==> src/rtl/instruction_cache_2way.sv <==
// instruction_cache_2way: two-way set-associative read-only instruction cache with LRU, multi-cycle flush and saturating hit/miss counters
module instruction_cache_2way #(
  parameter int LINE_WORDS = 4,
  parameter int SETS = 8,
  parameter int CNT_W = 32
) (
  input  logic                                    CLK,
  input  logic                                    RESET,
  input  logic [31:0]                             ADDRESS,
  input  logic                                    READ,
  input  logic                                    FLUSH,
  output logic [31:0]                             READDATA,
  output logic                                    BUSYWAIT,
  output logic [31-$clog2(LINE_WORDS*4):0]        MEM_ADDRESS,
  output logic                                    MEM_READ,
  input  logic [LINE_WORDS*32-1:0]                MEM_READDATA,
  input  logic                                    MEM_BUSYWAIT,
  output logic [CNT_W-1:0]                        HIT_COUNT,
  output logic [CNT_W-1:0]                        MISS_COUNT
);
  localparam int OB = $clog2(LINE_WORDS * 4);
  localparam int IB = $clog2(SETS);
  localparam int TB = 32 - IB - OB;
  localparam int LW = LINE_WORDS * 32;
  typedef enum logic [1:0] {IDLE, READ_MEM, FLUSHING} state_t;
  state_t state, next;
  logic [1:0] valid [SETS];
  logic [TB-1:0] tags [SETS][2];
  logic [LW-1:0] data [SETS][2];
  logic [SETS-1:0] lru;
  logic flush_pending;
  logic [IB-1:0] flush_cnt;
  logic [IB-1:0] idx, li;
  logic [TB-1:0] tag, lt;
  logic [31:0] off;
  logic hit0, hit1, hit, victim, hit_acc, miss_acc;
  logic [LW-1:0] hit_line;
  assign idx = ADDRESS[OB+IB-1:OB];
  assign tag = ADDRESS[31:32-TB];
  assign li = MEM_ADDRESS[IB-1:0];
  assign lt = MEM_ADDRESS[31-OB:IB];
  // byte offset of the requested word inside the line; zero for one-word lines
  assign off = ADDRESS & 32'(LINE_WORDS * 4 - 4);
  assign hit0 = valid[idx][0] && tags[idx][0] == tag;
  assign hit1 = valid[idx][1] && tags[idx][1] == tag;
  assign hit = hit0 | hit1;
  assign hit_line = hit1 ? data[idx][1] : data[idx][0];
  assign victim = !valid[li][0] ? 1'b0 : !valid[li][1] ? 1'b1 : lru[li];
  assign hit_acc = state == IDLE && READ && !FLUSH && hit;
  assign miss_acc = state == IDLE && READ && !FLUSH && !hit;
  always_ff @(posedge CLK)
    state <= RESET ? IDLE : next;
  always_comb begin
    next = state;
    MEM_READ = state == READ_MEM;
    READDATA = (state == IDLE && hit) ? 32'(hit_line >> {off, 3'b000}) : 32'h0;
    BUSYWAIT = state != IDLE || FLUSH || (READ && !hit);
    next = state == IDLE ? (FLUSH ? FLUSHING : (READ && !hit) ? READ_MEM : IDLE)
         : state == READ_MEM ? (MEM_BUSYWAIT ? READ_MEM : (flush_pending || FLUSH) ? FLUSHING : IDLE)
         : (flush_cnt == IB'(SETS - 1)) ? IDLE : FLUSHING;
  end
  always_ff @(posedge CLK) begin
    if (RESET) begin
      for (int i = 0; i < SETS; i++) valid[i] <= 2'b00;
      lru <= '0;
      flush_pending <= 1'b0;
      flush_cnt <= '0;
      MEM_ADDRESS <= '0;
      HIT_COUNT <= '0;
      MISS_COUNT <= '0;
    end else begin
      if (hit_acc && HIT_COUNT != '1) HIT_COUNT <= HIT_COUNT + 1'b1;
      if (miss_acc && MISS_COUNT != '1) MISS_COUNT <= MISS_COUNT + 1'b1;
      if (hit_acc) lru[idx] <= hit0;
      if (miss_acc) MEM_ADDRESS <= ADDRESS[31:OB];
      if (state == IDLE) flush_cnt <= '0;
      if (state == READ_MEM && FLUSH) flush_pending <= 1'b1;
      if (state == READ_MEM && !MEM_BUSYWAIT) begin
        valid[li][victim] <= 1'b1;
        tags[li][victim] <= lt;
        data[li][victim] <= MEM_READDATA;
        lru[li] <= ~victim;
      end
      if (state == FLUSHING) begin
        valid[flush_cnt] <= 2'b00;
        lru[flush_cnt] <= 1'b0;
        flush_cnt <= flush_cnt + 1'b1;
        flush_pending <= 1'b0;
      end
    end
  end
endmodule

==> config.mk <==
export PLATFORM = asap7
export DESIGN_NAME = instruction_cache_2way
export DESIGN_NICKNAME = d
export VERILOG_FILES = /design/src/rtl/instruction_cache_2way.sv
export SDC_FILE = /design/constraint.sdc
export NUM_CORES = 2
export LEC_CHECK = 0
export BUFFER_PORTS_ARGS = -buffer_cell BUFx4_ASAP7_75t_R
export CORE_ASPECT_RATIO = 1.75
export CORE_UTILIZATION = 60
export CORNER = WC
export DETAILED_ROUTE_END_ITERATION = 16
export GPL_TIMING_DRIVEN = 0
export PLACE_DENSITY = 0.79
export SLEW_MARGIN = 20
export SYNTH_ARGS = -nofsm -noshare
export SYNTH_HDL_FRONTEND = slang
export SYNTH_SLANG_ARGS = --single-unit
==> constraint.sdc <==
# times in ps, capacitances in fF
create_clock -name CLK -period 945 [get_ports CLK]
set_clock_uncertainty 15 [all_clocks]
set_input_delay 94.5 -clock CLK [delete_from_list [all_inputs] [get_ports CLK]]
set_output_delay 94.5 -clock CLK [all_outputs]
set_load 2 [all_outputs]
==> results by stage <==
Power and ir drop:
- The share of total power dissipated in sequential elements is 0.501.
- Of the total power, combinational logic draws 0.123.
- The cell-internal power is 4.41 mW.
- Summed over all nets, the switching power comes to ~1.4 mW.
- For this design the ratio of total power to cell area is 3280 nW/um2.
- Of the total power, the clock network draws 0.376.
- The worst vdd rail ir drop is 0.00250 V.
- The switching share of total power is 0.242.
- The leakage power summed over all cells is 24000 nW.

Critical path:
- In this run the register-to-register setup slack is -5 ps.
- The startpoint identified for the worst register-to-register timing path is MEM_ADDRESS[0].
- The worst register-to-register path ends at data[1][82].
- Traced cell by cell, the critical path runs through BUFx4, INVx2, BUFx3, NAND2x2, BUFx2, BUFx2, BUFx2, BUFx2, OAI22x1, OR5x1, AO21x1, AND4x1, BUFx4.
- The worst-case reg-to-reg path depth is 15.
- The number of cells on the critical path is 13.
- The capturing element of the worst setup path is READDATA[11].
- The largest individual stage delay along the critical path comes from the cell BUFx2.
- The critical path is of the primary input to output pin type.
- STA classifies the critical path startpoint as a primary input.
- The worst setup path startpoint is ADDRESS[6].
- The required arrival time at the worst endpoint is 836 ps.
- The largest stage delay on the critical path is 128 ps.
- The dominant delay contributor by cell family on the critical path is buffers and inverters.
- Together, buffers and inverters on the worst path number 8.
- The capturing element type of the critical path is an output pin.
- Of all nets on the critical path, the largest fanout is 10.
- Data arrives at the worst endpoint at 1002 ps.
- The most frequent cell on the critical path is BUFx2.

Detailed routing:
- Across all layers, the routed design uses 133k vias.
- The first TritonRoute pass finished after 8 iterations.
- The DRC violation total after the first TritonRoute iteration is around 3.5k.
- Once detail routing completed, the nets flagged for antenna violations numbered 0.
- In the routed layout, each cell is associated on average with a via count of roughly 10.
- In the routed design, unresolved DRC markers number 0.
- The routed length per instance is roughly 5.1 um.
- Summed over all layers, the routed wires come to roughly 67000 um.

Place:
- Routability-driven placement finished with a final weighted congestion of 0.785.
- Port buffering added 286 buffers.
- The wire-length estimate of the detail-placed layout is 49300 um.
- The worst slack at placement is -316 ps.

STA:
- The post-layout minimum cycle time is approximately 1100 ps.
- The final critical-path setup slack is -166 ps.
- The final number of max-transition violations is 0.
- The transition at the pin with the smallest max-transition slack is 257 ps.
- Setup repair after global routing could not meet its margin everywhere.
- The number of hold violations in the final report came to 0.
- Setup violations remaining at the end of the flow were counted as 59.
- The highest clock rate is roughly 900 MHz.
- Headroom to the max-slew limit came out at 0.196.
- The period utilization is 1.18.

CTS:
- The CTS tree is built.
- The clock transition at the registers of the reported paths is ~25 ps.
- The H-tree generated during clock tree synthesis spans 3 levels.
- Counting every sink on the clock net gives about 2.6k.
- TritonCTS created 121 clock buffers.
- CTS placed an instance of BUFx16f at the clock tree root.
- The latest clock arrival within the worst-skew pair is 165 ps.
- No sink is reached through more buffers than the 3 on the longest clock path.

GRT:
- Entering global routing, the biggest net connects 30 pins.
- The number of global-route vias before repair is 113k.
- The first-pass GRT wire length is 87300 um.
- Across every metal layer, demand over resource in global routing totals 0.262.
- The total overflow left after global routing is 0.

Logic synthesis:
- The primary flip-flop cell chosen by synthesis mapping is DFFHQNx1.
- Summed over all instances, the cell type with the most area after synthesis is DFFHQNx1.
- Of the post-synthesis cell area, the dominant cell type holds 0.460.
- The register bit count reported by yosys is 2573.
- Of the synthesized area, sequential elements account for 0.460.
- Of all flip-flops after synthesis, the portion carrying an async set or reset was 0.
- Synthesis instantiated 48 different standard cells from the library.
- When the netlist entered floorplanning its net count stood at 12.0k.
- For this run, the number of Yosys warnings is 1.
- The synthesized cell area is 1630 um2.
- Dividing the synthesized area by the synthesized cell count gives 0.138 um2.
- Synthesis produced a netlist whose cell count is 11.8k.
- By area the synthesized netlist is led by DFFHQNx1, AO21x1, NOR2x1, OAI22x1, BUFx2.

Layout:
- The register cell area after layout is 750 um2.
- The multi-input gate area in the final layout is 783 um2.
- Compared with the post-synthesis result, the final layout area differs by 9.29%.
- The top cell types in the final layout, fill and taps aside, are DFFHQNx1, AO21x1, NOR2x1.
- For this run, the share of the core covered by cells in the final layout is 0.658.
- For this run, the post-layout net count is 12.7k.
- The number of antenna diodes in the final layout is 0.
- In the final layout, the share of cells above drive strength 1 is 0.242.
- The filler cells instantiated in the layout total ~13k.
- The leading cell type in the layout, fill and taps excluded is DFFHQNx1.

Status:
- The checks that failed: negative setup slack.
- The flow ran to the end, but the final reports show violations.

Floorplanning:
- The full die area is between 2000 and 3000 um2.
- The number of top-level pins is 291.
- The starting utilization of the core area is 0.602.
- After floorplanning, the core was divided into between 200 and 300 placement rows.
- The die span in y is approximately 71 um.
- The width of the chip is 41.4 um.
- In this run the standard cell core region covers 2710 um2.

Min path:
- The min-delay analysis places its worst path in the category primary input to flop.
- The startpoint identified for the worst hold timing path is MEM_READDATA[99].

Job:
- The tool flagged a number of max-cap violations equal to 0.
-- power by group through the flow --
stage	clock [mW]	sequential [mW]	combinational, mW
floorplan	0	3.00	0.502
global placement	0	3.01	0.665
detailed placement	0	3.01	0.672
CTS	2.15	2.93	0.695
global route	2.22	2.93	0.723
finish	2.20	2.93	0.721
-- cells in the mapped netlist, types with 8 or more instances --
library cell  number
AND2x2           224
AND3x1            94
AND4x1            57
AND5x1            27
AO211x2            8
AO21x1          2251
AO22x1             8
AO31x2            10
AO32x1            13
AO33x2            16
AOI211x1          29
AOI21x1          180
BUFx2           1065
BUFx3             44
BUFx4f            16
BUFx6f             8
DFFHQNx1        2573
INVx1            288
NAND2x1          499
NOR2x1          2116
NOR3x1            20
OA211x2          209
OA21x2           330
OA222x2           18
OA22x2           101
OA31x2            11
OAI21x1           38
OAI22x1          914
OR2x2             84
OR3x1            153
OR4x1            275
OR5x1             74
XNOR2x2           12
-- routing by layer --
metal	wire (um)	vias to the layer above	global-route usage
M1	-	42400	-
M2	15000	71700	0.431
M3	32200	15500	0.550
M4	10000	3542	0.0882
M5	9090	215	0.211
M6	182	79	0.00107
M7	460	-	0.0120
-- worst min-delay path by stage --
stage	end	slack, ps	depth (start not counted)
after detailed placement	tags[1][34]	62	1
after global routing	data[4][227]	16	4
after global placement	tags[5][34]	60	1
after CTS	data[4][227]	0.7	4
final	data[4][227]	29	4
after floorplan	tags[5][30]	59	1
-- timing repair --
action | CTS | global route
gates resized for setup | 210 | 126
hold buffers | 261 | 0
cloned | 0 | 6
setup endpoints to repair | 335 | 411
setup buffers | 27 | 11
hold endpoints to repair | 910 | 0
pin swaps | 42 | 74
-- flip-flops by register name (all words and copies together), names as in the netlist, named ones only --
signal         cells
data            2048
tags             400
HIT_COUNT         32
MISS_COUNT        32
MEM_ADDRESS       28
valid             16
lru                8
flush_cnt          3
state              2
flush_pending      1
-- tightest hold or removal path, stage by stage --
cell and delay (ps):
BUFx2 26, BUFx4 45, AND2x2 33, AO21x1 27
-- area by class of cell --
type,count,share of cell area
Multi-Input combinational cell,7803,0.439
Sequential cell,2573,0.421
Buffer,1144,0.0512
Clock buffer,186,0.0378
Timing Repair Buffer,601,0.0306
Tap cell,638,0.0104
Inverter,291,0.00720
Clock inverter,40,0.00279
-- stage by stage --
step | hold slack (ps) | TNS, ps | total power [mW] | cell area, um2 | std cells
floorplan | 58.6 | 0 | 3.50 | 1630 | 11800
global placement | 60.2 | -19134 | 3.67 | 1680 | 12700
detailed placement | 61.7 | -20500 | 3.69 | 1680 | 12700
CTS | 0.689 | -4537 | 5.78 | 1780 | 13300
global route | 15.7 | -4088 | 5.88 | 1780 | 13300
finish | 29.0 | -4627 | 5.85 | 1780 | 13300
-- cells by family after synthesis --
logic type                after synthesis  synth area share
xor gates and xnor gates               14           0.00138
buffers and inverters                1436            0.0611
DFF                                  2573             0.460
AOI/OAI and AO/OA                    4149             0.276
and+or+nand+nor                      3640             0.202
(Power assumes the default switching activity.)
